`src/rtl/apb_timer_slave_if.sv`:
```
// APB bus bundle between the AHB-to-APB bridge (master) and the timer peripheral (slave).
interface apb_timer_slave_if;
  logic        psel;
  logic        penable;
  logic        pwrite;
  logic [31:0] paddr;
  logic [31:0] pwdata;
  logic [31:0] prdata;

  modport master (output psel, penable, pwrite, paddr, pwdata, input prdata);
  modport slave  (input psel, penable, pwrite, paddr, pwdata, output prdata);
endinterface

```
`src/rtl/apb_timer_slave.sv`:
```
// Zero-wait-state APB timer: prescaled down-counter with one-shot/periodic modes,
// sticky expiry flag and a registered level interrupt.
module apb_timer_slave #(
  parameter int CNT_W = 32,
  parameter int PRE_W = 8
) (
  input  logic                hclk,
  input  logic                hresetn,
  apb_timer_slave_if.slave    apb,
  output logic                irq
);

  logic             en_q, en_d;
  logic             periodic_q, periodic_d;
  logic             irq_en_q, irq_en_d;
  logic [CNT_W-1:0] load_q, load_d;
  logic [CNT_W-1:0] value_q, value_d;
  logic [PRE_W-1:0] pre_q, pre_d;
  logic [PRE_W-1:0] pre_cnt_q, pre_cnt_d;
  logic             expired_q, expired_d;
  logic             irq_q, irq_d;
  logic [31:0]      prdata_q, prdata_d;

  logic             wr_acc, rd_setup;
  logic             wr_ctrl, wr_load, wr_pre, wr_status;
  logic             tick, expire;
  logic [31:0]      rd_data;
  logic             unused_bits;

  assign unused_bits = ^{apb.paddr[31:5], apb.paddr[1:0], apb.pwdata};

  assign wr_acc    = apb.psel & apb.penable & apb.pwrite;
  assign rd_setup  = apb.psel & ~apb.penable & ~apb.pwrite;
  assign wr_ctrl   = wr_acc && (apb.paddr[4:2] == 3'd0);
  assign wr_load   = wr_acc && (apb.paddr[4:2] == 3'd1);
  assign wr_pre    = wr_acc && (apb.paddr[4:2] == 3'd3);
  assign wr_status = wr_acc && (apb.paddr[4:2] == 3'd4);

  assign tick   = en_q && (pre_cnt_q == pre_q);
  assign expire = tick && (value_q == '0);

  // Read mux samples current state, so a setup on an update edge sees the pre-update value.
  always_comb begin
    rd_data = '0;
    case (apb.paddr[4:2])
      3'd0:    rd_data[2:0]       = {irq_en_q, periodic_q, en_q};
      3'd1:    rd_data[CNT_W-1:0] = load_q;
      3'd2:    rd_data[CNT_W-1:0] = value_q;
      3'd3:    rd_data[PRE_W-1:0] = pre_q;
      3'd4:    rd_data[0]         = expired_q;
      default: rd_data            = '0;
    endcase
  end

  always_comb begin
    en_d       = en_q;
    periodic_d = periodic_q;
    irq_en_d   = irq_en_q;
    load_d     = load_q;
    value_d    = value_q;
    pre_d      = pre_q;
    pre_cnt_d  = pre_cnt_q;
    expired_d  = expired_q;
    irq_d      = expired_q & irq_en_q;
    prdata_d   = rd_setup ? rd_data : prdata_q;

    if (en_q) pre_cnt_d = tick ? '0 : pre_cnt_q + PRE_W'(1);

    if (tick) begin
      if (value_q != '0)   value_d = value_q - CNT_W'(1);
      else if (periodic_q) value_d = load_q;
      else                 en_d    = 1'b0;
    end

    // Expiry set beats a same-edge W1C.
    if (expire)                             expired_d = 1'b1;
    else if (wr_status && apb.pwdata[0])    expired_d = 1'b0;

    // Bus writes are applied last so they win over same-edge counter updates.
    if (wr_ctrl) begin
      en_d       = apb.pwdata[0];
      periodic_d = apb.pwdata[1];
      irq_en_d   = apb.pwdata[2];
      if (apb.pwdata[0] && !en_q) pre_cnt_d = '0;
    end
    if (wr_load) begin
      load_d    = apb.pwdata[CNT_W-1:0];
      value_d   = apb.pwdata[CNT_W-1:0];
      pre_cnt_d = '0;
    end
    if (wr_pre) begin
      pre_d     = apb.pwdata[PRE_W-1:0];
      pre_cnt_d = '0;
    end
  end

  always_ff @(posedge hclk or negedge hresetn) begin
    if (!hresetn) begin
      en_q       <= 1'b0;
      periodic_q <= 1'b0;
      irq_en_q   <= 1'b0;
      load_q     <= '0;
      value_q    <= '0;
      pre_q      <= '0;
      pre_cnt_q  <= '0;
      expired_q  <= 1'b0;
      irq_q      <= 1'b0;
      prdata_q   <= '0;
    end else begin
      en_q       <= en_d;
      periodic_q <= periodic_d;
      irq_en_q   <= irq_en_d;
      load_q     <= load_d;
      value_q    <= value_d;
      pre_q      <= pre_d;
      pre_cnt_q  <= pre_cnt_d;
      expired_q  <= expired_d;
      irq_q      <= irq_d;
      prdata_q   <= prdata_d;
    end
  end

  assign apb.prdata = prdata_q;
  assign irq        = irq_q;

endmodule
```
`src/flat_wrapper.sv`:
```
// flat-port wrapper written by rule: the top's interface ports become plain ports
module apb_timer_slave_flat 
#(
  parameter int CNT_W = 32,
  parameter int PRE_W = 8
)
  (hclk, hresetn, irq, apb_psel, apb_penable, apb_pwrite, apb_paddr, apb_pwdata, apb_prdata);
  apb_timer_slave_if apb_i ();
  input  logic hclk;
  input  logic hresetn;
  output logic irq;
  input wire logic [$bits(apb_i.psel)-1:0] apb_psel;
  input wire logic [$bits(apb_i.penable)-1:0] apb_penable;
  input wire logic [$bits(apb_i.pwrite)-1:0] apb_pwrite;
  input wire logic [$bits(apb_i.paddr)-1:0] apb_paddr;
  input wire logic [$bits(apb_i.pwdata)-1:0] apb_pwdata;
  output wire logic [$bits(apb_i.prdata)-1:0] apb_prdata;
  assign apb_i.psel = apb_psel;
  assign apb_i.penable = apb_penable;
  assign apb_i.pwrite = apb_pwrite;
  assign apb_i.paddr = apb_paddr;
  assign apb_i.pwdata = apb_pwdata;
  assign apb_prdata = apb_i.prdata;
  apb_timer_slave #(.CNT_W(CNT_W), .PRE_W(PRE_W)) u_core (.hclk(hclk), .hresetn(hresetn), .apb(apb_i), .irq(irq));
endmodule
```
`config.mk`:
```
export PLATFORM = ihp-sg13g2
export DESIGN_NAME = apb_timer_slave_flat
export DESIGN_NICKNAME = d
export VERILOG_FILES = /design/src/rtl/apb_timer_slave_if.sv /design/src/rtl/apb_timer_slave.sv /design/src/flat_wrapper.sv
export SDC_FILE = /design/constraint.sdc
export NUM_CORES = 1
export LEC_CHECK = 0
export ABC_AREA = 1
export BUFFER_PORTS_ARGS = -buffer_cell sg13g2_buf_2
export CAP_MARGIN = 20
export CORE_UTILIZATION = 57
export CTS_BUF_LIST = sg13g2_buf_16
export CTS_CLUSTER_DIAMETER = 150
export DETAILED_ROUTE_END_ITERATION = 6
export PLACE_DENSITY = 0.81
export SYNTH_ARGS = -nofsm -noshare
export SYNTH_HDL_FRONTEND = slang
export SYNTH_SLANG_ARGS = --single-unit
```
`constraint.sdc`:
```
create_clock -name hclk -period 2.65 [get_ports hclk]
set_input_delay 0.3975 -clock hclk [delete_from_list [all_inputs] [get_ports hclk]]
set_output_delay 0.3975 -clock hclk [all_outputs]
set_load 0.02 [all_outputs]
```
==> results.md, run 1 <==
Timing:
- In the finished design, the share of the clock period the worst path needs comes to 95.1%.
- Setup violations remaining at the end of the flow were counted as 0.
- Derived from the worst setup path, the maximum achievable clock frequency is between 300 and 400 MHz.
- The setup TNS is 0 ns.
- The actual slew at the worst max-slew pin is 0.373 ns.
- The max-slew headroom at the worst pin is between 80% and 90%.
- The max-fanout violation count was 1.
- The total count of hold-check failures in the final report is 0.
- The worst-case setup margin in the final layout is 0.130 ns.
- For the final database, setup skew stands at 0.0106 ns.
- On the final layout, the worst hold slack is 0.292 ns.
- The final count of pins violating max slew is 0.
- The minimum clock period after layout is roughly 2.5 ns.

Status:
- The flow ran to the end, but the final reports show violations.
- The final reports fail on fanout limit.

Synth:
- The post-synthesis average cell area is approximately 15 µm².
- Of the total synthesized cell area, the portion taken by AND, OR, NAND and NOR gates is 20.3%.
- Summing the areas of all compound-gate instances in the mapped netlist gives between 15 and 20% of the synthesized area.
- Summing the areas of all xor and xnor instances in the mapped netlist gives between 1 and 1.5% of the synthesized area.
- The flip-flop and latch count after synthesis is 117.
- After synthesis, the largest area contributor takes up 51.5% of total cell area.
- The synthesized netlist cell count is 728.
- The multiplexer share of the synthesized area is 1.30%.
- The top cell type by total area after synthesis is dfrbpq_1.
- The total standard cell area after synthesis is ~11000 µm².
- For this run, the number of Yosys warnings is 1.
- The net count of the mapped netlist is 797.
- By area the synthesized netlist is led by dfrbpq_1 51%, nand2_1 6.5%, nor2_1 6.3%.
- The number of distinct library cell variants in the gate-level netlist after synthesis is 29.
- The main combinational cell family by area after synthesis is simple AND/OR/NAND/NOR gates.
- For this run, the register share of the synthesized area comes to 51.5%.

Clock network:
- At the later pin of the worst-skew pair, clock insertion delay measures between 0.2 and 0.3 ns.
- Counting along the longest clock path gives a buffer depth of 3.
- The maximum level of the CTS H-tree is 5.
- After clock tree synthesis, the clock-pin slew on the worst setup and hold paths is 0.02 ns.
- The library cell used as clock root buffer is buf_16.
- TritonCTS built the clock tree.
- The clock drives 117 sinks.
- The number of clock buffers added by TritonCTS is 49.

Detailed routing:
- Wires add up to 25300 µm.
- The per-cell routed wire length is roughly 28 µm.
- Across all layers, the routed design uses 6009 vias.
- The detail route stage leaves a number of antenna-violating nets equal to 0.
- The pre-antenna-repair detailed-routing pass consisted of 4 iterations.
- The DRC marker count from the first detailed-route iteration is 465.
- Wire segments on Metal3 add up to 10200 µm in the final route.
- The post-route DRC violation count is 0.
- For this block, wires on Metal2 add up to approximately 13000 µm.
- After detailed routing, the Metal4 layer carries 1960 µm of wire.
- The routed via count divided by cell count is 6.57.

Placed design:
- Once placement finished, the instance area stood at 11900 µm².
- The total half-perimeter wirelength after legalization and detailed placement is about 16000 µm.
- The number of buffer cells added on primary ports is 72.
- The setup slack after placement is between 0.2 and 0.25 ns.
- The routability congestion estimate from global placement is between 0.5 and 0.6.

GRT:
- The total global-route track usage is 11.2%.
- The maximum number of pins on one net before global-route repair is 17.
- The initial antenna violation count is 0.
- The total congestion overflow after global routing is 0.
- The via count of the first global-routing pass is 5778.
- The wire length of the first global-routing pass is 39200 µm.

Setup path:
- The kind of end point of the critical path is a flop.
- STA classifies the critical path startpoint as a flop.
- For the worst setup path, the data arrival time is 2.67 ns.
- The category of the critical setup timing path is reg2reg.
- Along the worst path, the maximum fanout reaches 8.
- The required time at the endpoint of the critical path is 2.80 ns.

Finish:
- The area overhead of the layout relative to synthesis is 29.1%.
- The repair_antennas step left the layout with diodes totalling 0.
- At the end of the flow, the number of nets in the layout was slightly below 1000.
- After filler insertion, the fill cell instance count of the layout stands at between 700 and 800.
- The combined area of the multi-input logic cells is roughly 4500 µm².
- The final standard cell area without fillers is 14400 µm².
- In the layout the commonest cells are 115 x dfrbpq_1, 100 x inv_1, 99 x nand2_1.
- The share of layout cells above drive strength 1 is roughly a fifth.
- The combined flip-flop and latch cell area is 5740 µm².
- The most common library cell in the layout ignoring fill and taps is dfrbpq_1.

Power:
- For this design the static power due to leakage is 0.429 µW.
- The worst IR drop on VDD is 6330 µV.
- The design draws between 8000 and 9000 µW.
- The cell area power density is 559 nW/µm².

Floorplanning:
- Row generation in the floorplan step produced 36 rows.
- The number of top-level design ports is 102.
- The region available for standard cell placement spans ~19000 µm².
- The die covers 30500 µm².
- Measured along the x axis, the die boundary spans 175 µm.
- Once the floorplan was initialized, standard cells occupied 58.8% of the core.
- The flow inserted 0 tap cells.
- In this run the vertical extent of the chip is around 170 µm.

Hold path:
- The worst min-delay path class is in2reg.

Flow run:
- Across the run, the number of max-cap violations was 0.
-- per-layer routing --
metal   up-vias  part of all wire [%]  global-route usage, %
Metal4        4                   7.7                  0.504
Metal5        -                  0.22                      0
Metal2     2837                    52                   30.4
Metal3      306                    40                   15.6
Metal1     2862                     -                      -
-- logic make-up after synthesis --
kind of cell | Yosys count
muxes | 8
buffers and inverters | 124
DFF | 117
and+or+nand+nor | 275
AOI/OAI and AO/OA | 193
xor gates and xnor gates | 11
-- metrics by stage --
step                utilization [%]  instances
global placement               62.8        834
CTS                            74.9        894
floorplan                         -        728
finish                         75.9        914
detailed placement             62.8        834
global route                   75.9        914
-- critical path, cell delays in order (launching register included) --
cell and delay [ns]:
dfrbpq_2 0.21, nor2_2 0.09, nand4_1 0.16, nor3_2 0.14
nand4_1 0.20, nor3_2 0.18, nand4_1 0.22, nor3_2 0.24
nand3_1 0.19, nor2b_2 0.14, nand3_1 0.17, nand2_2 0.13
buf_4 0.16, nor2b_1 0.07, a21oi_1 0.08
-- power by group --
group / total, µW / internal [µW] / switching [µW]
combinational: 1070 / 446 / 620
sequential: 3400 / 3060 / 333
clock: 3570 / 2680 / 882
total: 8030 / 6190 / 1840
-- layout make-up --
type	count	area share [%]
clock inverters	11	0.417
multi-input cells	487	31.4
flip-flops and latches	117	39.9
inverters	89	3.37
clock buffers	49	15.5
repair buffers	161	9.42
-- final timing paths --
kind                                      start                    to  slack (ns)  depth (start not counted)
max reg2reg                   u_core.value_q[1]    u_core.value_q[11]        0.13                         14
min in group asynchronous               hresetn     u_core.load_q[23]        0.37                          1
max in group asynchronous               hresetn      u_core.load_q[9]        1.48                          4
min reg2reg                u_core.apb.prdata[6]  u_core.apb.prdata[6]        0.30                          2
min                              apb_pwdata[20]     u_core.load_q[20]        0.29                          3
max                           u_core.value_q[1]    u_core.value_q[11]        0.13                         14
-- cell usage after synthesis, drive strengths merged --
cell    number
nand2      101
nor2b       32
buf         35
inv         89
a22oi       37
mux2         8
dfrbpq     117
xor2         7
a21o         1
nand4        6
nand3       11
nor3        19
nand2b       5
nand3b       1
nor4         2
o21ai       64
a221oi       3
xnor2        4
nor2        98
a21oi       88
-- state kept, by name, indices dropped and copies added, names as in the netlist --
name / flops
u_core.apb.prdata: 32
u_core.en_q: 1
u_core.expired_q: 1
u_core.irq: 1
u_core.irq_en_q: 1
u_core.load_q: 32
u_core.periodic_q: 1
u_core.pre_cnt_q: 8
u_core.pre_q: 8
u_core.value_q: 32
-- what timing repair did --
item / 4_1_cts / 5_1_grt
hold buffers: 0 / 0
setup endpoints to repair: 0 / 33
hold endpoints to repair: 0 / 0
setup buffers: 0 / 20
gates resized for setup: 0 / 14
(Power assumes the default switching activity.)
==> run 2: changes to the inputs <==
--- a/config.mk
+++ b/config.mk
@@ -8,11 +8,12 @@
 export ABC_AREA = 1
 export BUFFER_PORTS_ARGS = -buffer_cell sg13g2_buf_2
 export CAP_MARGIN = 20
-export CORE_UTILIZATION = 57
+export CORE_MARGIN = 22
+export CORE_UTILIZATION = 60
 export CTS_BUF_LIST = sg13g2_buf_16
 export CTS_CLUSTER_DIAMETER = 150
 export DETAILED_ROUTE_END_ITERATION = 6
-export PLACE_DENSITY = 0.81
+export PLACE_DENSITY = 0.85
 export SYNTH_ARGS = -nofsm -noshare
 export SYNTH_HDL_FRONTEND = slang
 export SYNTH_SLANG_ARGS = --single-unit
==> constraint.sdc (replaced) <==
create_clock -name hclk -period 3.2 [get_ports hclk]
set_input_delay 0.48 -clock hclk [delete_from_list [all_inputs] [get_ports hclk]]
set_output_delay 0.48 -clock hclk [all_outputs]
set_load 0.02 [all_outputs]
==> results.md, run 2 (synthesis gave the netlist of run 1 again) <==
Finish:
- The final design utilization came to 79.1% (+3.2 points).
- The share of layout cells above drive strength 1 is 19.4% (-0.78 points).
- From synthesis to final layout, the design area changed by 27.6%.
- In the layout the commonest cells are 117 x dfrbpq_1, 100 x inv_1, 99 x nand2_1.
- The number of antenna diodes is 0 (unchanged).
- The most common library cell in the layout ignoring fill and taps is dfrbpq_1.
- The count of nets after finishing is 959 (-1.5%).
- The combined flip-flop and latch cell area is 5730 µm² (about the same).
- The count of fill cells added during filler insertion is 624 (-15%).
- The combined area of the multi-input logic cells was 4520 µm² (about the same).

Timing:
- Setup repair after global routing left no endpoint under its margin.
- The worst hold slack is 0.296 ns (+0.00413 ns).
- The clock skew after layout is 0.0111 ns (+0.000502 ns).
- The max-fanout violation count is 1 (unchanged).
- The total count of hold-check failures in the final report is 0 (unchanged).
- The max-slew headroom at the worst pin came to 82.8% (-2.4 points).
- The total setup violations reported at the end of the flow is 0 (unchanged).
- The timing-limited maximum frequency came to 338 MHz (-15%).
- The setup TNS is 0 ns (unchanged).
- The post-route fraction of the period consumed by the critical path was 92.5% (-2.6 points).
- The worst-case setup margin in the final layout is 0.241 ns (+0.111 ns).
- The final count of pins violating max slew is 0 (unchanged).
- The minimum clock period after layout is 2.96 ns (+0.439 ns).
- The actual slew at the worst max-slew pin is 0.432 ns (+0.0589 ns).

GRT:
- The wire length of the first global-routing pass is 42400 µm (+8.3%).
- The maximum number of pins on one net before global-route repair is 17 (unchanged).
- The total global-route track usage was 11.3% (+0.12 points).
- The initial antenna violation count came to 0 (unchanged).
- The total congestion overflow after global routing came to 0 (unchanged).
- The via count of the first global-routing pass came to 5967 (+3.3%).

Power:
- The switching part of the total power is 23.5% (+0.59 points).
- The sequential power share is 42.2% (about the same).
- The combinational cell fraction of total power was 13.7% (+0.4 points).
- The part of the power in the clock network came to 44.2% (-0.2 points).
- The worst IR drop on VDD is 5700 µV (-10%).
- The internal power summed over all cells is 5130 µW (-17%).
- The cell area power density is 471 nW/µm² (-16%).
- The leakage power summed over all cells is 0.383 µW (-11%).
- The net switching power is 1570 µW (-14%).
- The total power draw is 6700 µW (-17%).

Setup path:
- STA classifies the critical path endpoint as a flop.
- The required time at the endpoint of the critical path is 3.36 ns (+0.56 ns).
- The largest fanout of any net on the critical path is 8 (unchanged).
- The signal arrival time at the worst endpoint is 3.12 ns (+0.45 ns).
- The launching element type of the critical path is a flop.
- In this run the critical register-to-register path is launched from u_core.value_q[0].
- The signal on the critical path passes through nor2_2 > nand4_1 > buf_2 > nor3_2 > nand4_1 > buf_2 > nor3_2 > nand4_1 > nor3_2 > nand3_1 > nor2b_2 > nand3_1 > nand2_2 > buf_1 > nor2b_1 > a21oi_2.
- The cell count of the worst reg-to-reg path was 16 (+2).
- The critical path is of the reg2reg type.
- The stage delay of the slowest cell on the critical path is 0.27 ns (+0.03 ns).
- The slack of the worst reg-to-reg path is 0.24 ns (+0.11 ns).
- The highest-delay cell along the critical path is buf_1.
- The endpoint identified for the worst register-to-register timing path is u_core.value_q[5].

Floorplanning:
- The area of the core was 18000 µm² (-5.1%).
- The number of well-tap cells placed was 0 (unchanged).
- The number of top-level design ports is 102 (unchanged).
- The site row count is 35 (-2.8%).
- The die area is 32500 µm² (+6.3%).
- The die height was 180 µm (+3.1%).
- The initial core utilization is 62.0% (+3.2 points).
- The die boundary width is 180 µm (+3.1%).

Placed design:
- The number of buffer cells added on primary ports came to 72 (unchanged).
- The setup slack after placement is 0.466 ns (+0.249 ns).
- The total half-perimeter wirelength after legalization and detailed placement is 16800 µm (+2.1%).
- The routability congestion estimate from global placement is 0.514 (-0.94%).

Hold path:
- The tightest min-delay check is of the reg2reg type.
- The hold-critical path depth was 2 (-1).
- The destination of the worst hold path is u_core.apb.prdata[28].
- The worst hold path begins at u_core.apb.prdata[28].

Detailed routing:
- The routed via count divided by cell count is 6.85 (+4.2%).
- The post-route DRC violation count is 0 (unchanged).
- The remaining number of nets flagged by the antenna check after routing is 0 (unchanged).
- The number of detailed-route iterations in the first pass is 5 (+1).
- The per-cell routed wire length is 30.5 µm (+10%).
- The via count is 6160 (+2.5%).
- The DRC marker count from the first detailed-route iteration is 452 (-2.8%).
- The sum of routed wire length over all layers is 27500 µm (+8.4%).

Clock network:
- The maximum count of clock buffers along a single path is 3 (unchanged).
- The library cell used as clock root buffer is buf_16.
- The latest clock arrival within the worst-skew pair is 0.29 ns (about the same).
- The maximum level of the CTS H-tree is 5 (unchanged).
- The hold-fix buffer count after cts is 0 (unchanged).
- The CTS tree is done.
- The CTS buffer count is 49 (unchanged).
- The clock-pin slew reported for the worst setup and hold paths after clock tree synthesis is 0.02 ns (about the same).
- The clock sink count was 117 (unchanged).

Status:
- The run finished, with violations left.
- The checks that failed: fanout limit.

Flow run:
- The number of max-cap violations is 0 (unchanged).
-- run 2: changes by cell type in the layout (fill, tap and decap cells not counted), moves of 2 or more --
cell      change
buf_2         -3
dfrbpq_1      +2
dfrbpq_2      -2
buf_4         -3
buf_1         -8
-- run 2: power groups by stage --
stage          Sequential [µW]  Combinational (µW)  Clock [µW]
2_1_floorplan             2760                 595           0
3_3_place_gp              2780                 785           0
3_5_place_dp              2800                 828           0
4_1_cts                   2820                 899        2950
5_1_grt                   2860                1010        3030
6_report                  2820                 917        2960
-- run 2: layout make-up --
cell class,instances,area share [%]
Inverter,89,3.41
Sequential cell,117,40.3
Timing Repair Buffer,146,8.45
Multi-Input combinational cell,487,31.8
Clock buffer,49,15.6
Clock inverter,11,0.421
-- run 2: through the flow --
stage	cell area, µm²	instances
3_3_place_gp	11900	835
4_1_cts	14200	895
5_1_grt	14200	899
3_5_place_dp	11900	835
2_1_floorplan	11100	728
6_report	14200	899
-- run 2: timing repair --
action | in CTS | in global routing
setup endpoints to repair | 0 | 30
setup buffers | 0 | 4
gates resized for setup | 0 | 1
-- run 2: metal layers --
layer / track usage, % / routed length (µm)
Metal4: 1.08 / 3060
Metal5: 0 / 48
Metal3: 15.4 / 10700
Metal2: 30.6 / 13600
-- run 2: how the worst max path moves through the flow --
stage / start / end / slack, ns / cells after the start
after floorplan: u_core.value_q[0] / u_core.value_q[5] / 1.0 / 17
after CTS: u_core.value_q[0] / u_core.value_q[5] / 0.07 / 14
after global placement: u_core.value_q[1] / u_core.value_q[5] / 0.57 / 14
after global routing: u_core.value_q[0] / u_core.value_q[6] / 0.005 / 17
final: u_core.value_q[0] / u_core.value_q[5] / 0.24 / 16
after detailed placement: u_core.value_q[1] / u_core.value_q[21] / 0.47 / 14
-- run 2: worst max-delay path, delay by kind of cell, from the launching register on --
kind | cells | cell delay, ns
flops | 1 | 0.25
buf+inv | 3 | 0.50
compound gates | 1 | 0.07
simple gates | 12 | 1.99
==> run 3: changes to the inputs <==
--- a/config.mk
+++ b/config.mk
@@ -5,7 +5,7 @@
 export SDC_FILE = /design/constraint.sdc
 export NUM_CORES = 1
 export LEC_CHECK = 0
-export ABC_AREA = 1
+export ABC_AREA = 0
 export BUFFER_PORTS_ARGS = -buffer_cell sg13g2_buf_2
 export CAP_MARGIN = 20
 export CORE_MARGIN = 22
@@ -13,7 +13,7 @@
 export CTS_BUF_LIST = sg13g2_buf_16
 export CTS_CLUSTER_DIAMETER = 150
 export DETAILED_ROUTE_END_ITERATION = 6
-export PLACE_DENSITY = 0.85
+export PLACE_DENSITY = 0.84
 export SYNTH_ARGS = -nofsm -noshare
 export SYNTH_HDL_FRONTEND = slang
 export SYNTH_SLANG_ARGS = --single-unit
==> results.md, run 3 <==
Setup path:
- The signal arrival time at the worst endpoint is 2.44 ns (-0.68 ns).
- The required time at the endpoint of the critical path was 3.34 ns (-0.02 ns).
- The stage delay of the slowest cell on the critical path came to 0.43 ns (+0.16 ns).
- The worst setup path is launched from a flop.
- The critical path goes through nor4_2 > nand4_1 > nor3_2 > a21o_2 > buf_1 > buf_1 > or4_1 > a221oi_1.
- The largest fanout of any net on the critical path is 8 (unchanged).
- The cell count of the worst reg-to-reg path is 8 (-8).
- The category of the critical setup timing path is reg2reg.
- The count of buffer and inverter cells on the critical path is 2 (-1).
- The cell family contributing the most delay on the critical path is simple AND/OR/NAND/NOR gates.
- The cell count along the critical path was 8 (-8).
- The kind of end point of the critical path is a flop.
- In this design, the critical path's most frequently occurring cell is buf_1.
- The largest individual stage delay along the critical path comes from the cell nand4_1.

Synth:
- The total standard cell area after synthesis came to 11400 µm² (+2.2%).
- The biggest area contributor in the post-synthesis netlist is dfrbpq_1.
- The area fraction of the dominant cell type after synthesis is 50.4% (-1.1 points).
- The flip-flop and latch count after synthesis is 117 (unchanged).
- The net count of the mapped netlist is 743 (-6.8%).
- The simple-gate portion of the synthesized area is 21.3% (+0.97 points).
- The area share of xor/xnor cells in the synthesized design is 2.30% (+0.86 points).
- The area fraction in compound gates after synthesis is 14.3% (-3.1 points).
- After synthesis, the largest family of logic cells by area is simple AND/OR/NAND/NOR gates.
- The synthesized netlist cell count is 674 (-7.4%).
- The commonest cells after synthesis are 117 x dfrbpq_1, 81 x o21ai_1, 75 x nand2_1.
- For this run, the leading register cell type out of synthesis is dfrbpq_1.
- The most common cell in the synthesized netlist is dfrbpq_1.
- Sorting the synthesized cells by area gives the leading types as dfrbpq_1 50%, o21ai_1 6.5%, nand2_1 4.8%.
- The post-synthesis average cell area is 16.9 µm² (+10%).
- The number of warnings reported in the yosys synthesis log is 1 (unchanged).
- The number of distinct library cell variants in the gate-level netlist after synthesis is 38 (+31%).
- The post-synthesis sequential area ratio is 50.4% (-1.1 points).
- The multiplexer share of the synthesized area is 5.29% (+4.0 points).

Finish:
- The area overhead of the layout relative to synthesis is 25.2%.
- The number of antenna diodes is 0 (unchanged).
- The top cell types in the final layout, fill and taps aside, are 117 x dfrbpq_1, 81 x o21ai_1, 75 x nand2_1.
- Leaving out fill and tap cells, the most frequent cell in the layout is dfrbpq_1.
- The count of nets after finishing came to 881 (-8.1%).
- The share of layout cells above drive strength 1 is 16.0% (-3.4 points).

GRT:
- The total congestion overflow after global routing came to 0 (unchanged).
- The wire length of the first global-routing pass was 42600 µm (+0.48%).
- The initial antenna violation count is 0 (unchanged).
- The via count of the first global-routing pass is 5888 (-1.3%).
- The maximum number of pins on one net before global-route repair is 17 (unchanged).
- The total global-route track usage is 11.3% (-0.015 points).

Detailed routing:
- The post-route DRC violation count is 0 (unchanged).
- The number of detailed-route iterations in the first pass is 4 (-1).
- The via count is 6155 (-0.081%).
- The DRC marker count from the first detailed-route iteration is 660 (+46%).
- The routed via count divided by cell count was 7.50 (+9.4%).
- The sum of routed wire length over all layers is 27500 µm (+0.21%).
- The wire length on Metal4 was 2450 µm (-20%).
- The per-cell routed wire length is 33.5 µm (+9.7%).
- The Metal2 wire length is 13400 µm (-1.2%).
- The Metal3 layer wire length in the routed design is 11500 µm (+6.6%).
- The remaining number of nets flagged by the antenna check after routing is 0 (unchanged).

Clock network:
- The library cell used as clock root buffer is buf_16.
- The CTS buffer count is 49 (unchanged).
- The latest clock arrival within the worst-skew pair was 0.30 ns (about the same).
- The number of buffers added for setup after CTS was 0 (unchanged).
- The clock sink count is 117 (unchanged).
- TritonCTS built the clock tree.
- The maximum level of the CTS H-tree is 5 (unchanged).
- The clock-pin slew reported for the worst setup and hold paths after clock tree synthesis is 0.02 ns (about the same).
- The hold-fix buffer count after cts came to 0 (unchanged).
- The post-CTS resize count is 0 (unchanged).
- The maximum count of clock buffers along a single path came to 3 (unchanged).

Power:
- The worst IR drop on VDD is 7130 µV (+25%).
- The leakage power summed over all cells was 0.423 µW (+10%).
- The total power draw came to 6000 µW (-10%).
- The cell area power density was 421 nW/µm² (-11%).

Floorplanning:
- The die boundary width is 182 µm (+0.82%).
- The site row count came to 36 (+2.9%).
- The die area is 33000 µm² (+1.6%).
- The number of well-tap cells placed was 0 (unchanged).
- The die height is 182 µm (+0.82%).
- The number of top-level design ports is 102 (unchanged).
- The initial core utilization is 60.9% (-1.1 points).
- The area of the core was 18700 µm² (+3.9%).

Hold path:
- In this run the worst hold path is classified as reg2reg.
- The hold-critical path depth is 2 (unchanged).

Timing:
- The timing-limited maximum frequency is 435 MHz (+29%).
- The total count of hold-check failures in the final report is 0 (unchanged).
- The max-slew headroom at the worst pin came to 70.8% (-12 points).
- The max-fanout violation count is 1 (unchanged).
- The total setup violations reported at the end of the flow came to 0 (unchanged).
- The clock skew after layout is 0.0244 ns (+0.0134 ns).
- The actual slew at the worst max-slew pin was 0.732 ns (+0.300 ns).
- The final count of pins violating max slew is 0 (unchanged).
- The post-route fraction of the period consumed by the critical path came to 71.8% (-21 points).
- The minimum clock period after layout was 2.30 ns (-0.661 ns).
- Setup repair after global routing left no endpoint under its margin.
- The setup TNS is 0 ns (unchanged).

Status:
- The checks that failed: fanout limit.
- The run finished, with violations left.

Placed design:
- The routability congestion estimate from global placement is 0.524 (+1.9%).
- The total half-perimeter wirelength after legalization and detailed placement came to 18400 µm (+9.8%).
- The number of buffer cells added on primary ports is 72 (unchanged).

Flow run:
- The number of max-cap violations is 0 (unchanged).
run 3: tightest hold or removal path, stage by stage (launching register included):
cell and delay [ns]:
dfrbpq_1 0.17, nand2_1 0.04, o21ai_1 0.04
run 3: kinds of logic after synthesis:
kind of cell | Yosys count
AND/OR/NAND/NOR | 264
XOR/XNOR | 18
AO/OA/AOI/OAI | 161
multiplexers | 31
flip-flops | 117
buffers and inverters | 83
run 3: path summary, 6_finish.rpt:
| path | from | to | slack, ns |
|---|---|---|---|
| setup reg to reg | u_core.value_q[1] | u_core.value_q[25] | 0.90 |
| min in group asynchronous | hresetn | u_core.load_q[18] | 0.46 |
| setup / recovery | u_core.value_q[1] | u_core.value_q[25] | 0.90 |
| hold reg to reg | u_core.apb.prdata[4] | u_core.apb.prdata[4] | 0.28 |
| hold / removal | u_core.apb.prdata[4] | u_core.apb.prdata[4] | 0.28 |
| max in group asynchronous | hresetn | u_core.load_q[23] | 1.96 |
run 3: cell type report:
type | instances | area (µm²)
Fill cell | 665 | 4430
Timing Repair Buffer | 143 | 1170
Inverter | 27 | 147
Clock inverter | 11 | 59.9
Sequential cell | 117 | 5730
Clock buffer | 49 | 2220
Multi-Input combinational cell | 474 | 4920
run 3: stage by stage:
stage,instances,instance area (µm²),util (%),hold slack (ns),setup slack [ns]
global placement,761,12000,64.1,0.272,1.05
detailed placement,761,12000,64.1,0.276,1.00
CTS,821,14300,76.3,0.286,0.980
finish,821,14300,76.3,0.285,0.902
global route,821,14300,76.3,0.304,0.732
floorplan,674,11400,-,0.264,1.52
run 3: power by group:
part / switching (µW) / internal, µW / total [µW]
sequential: 187 / 2310 / 2500
clock: 731 / 2220 / 2950
combinational: 298 / 244 / 542
total: 1220 / 4780 / 6000
run 3: routing by layer:
layer   track usage [%]  up-vias  share of wire (%)
Metal1                -     2788                  -
Metal2             29.6     2939                 49
Metal3             16.3      413                 42
Metal4            0.654       15                8.9
Metal5            0.159        -               0.59
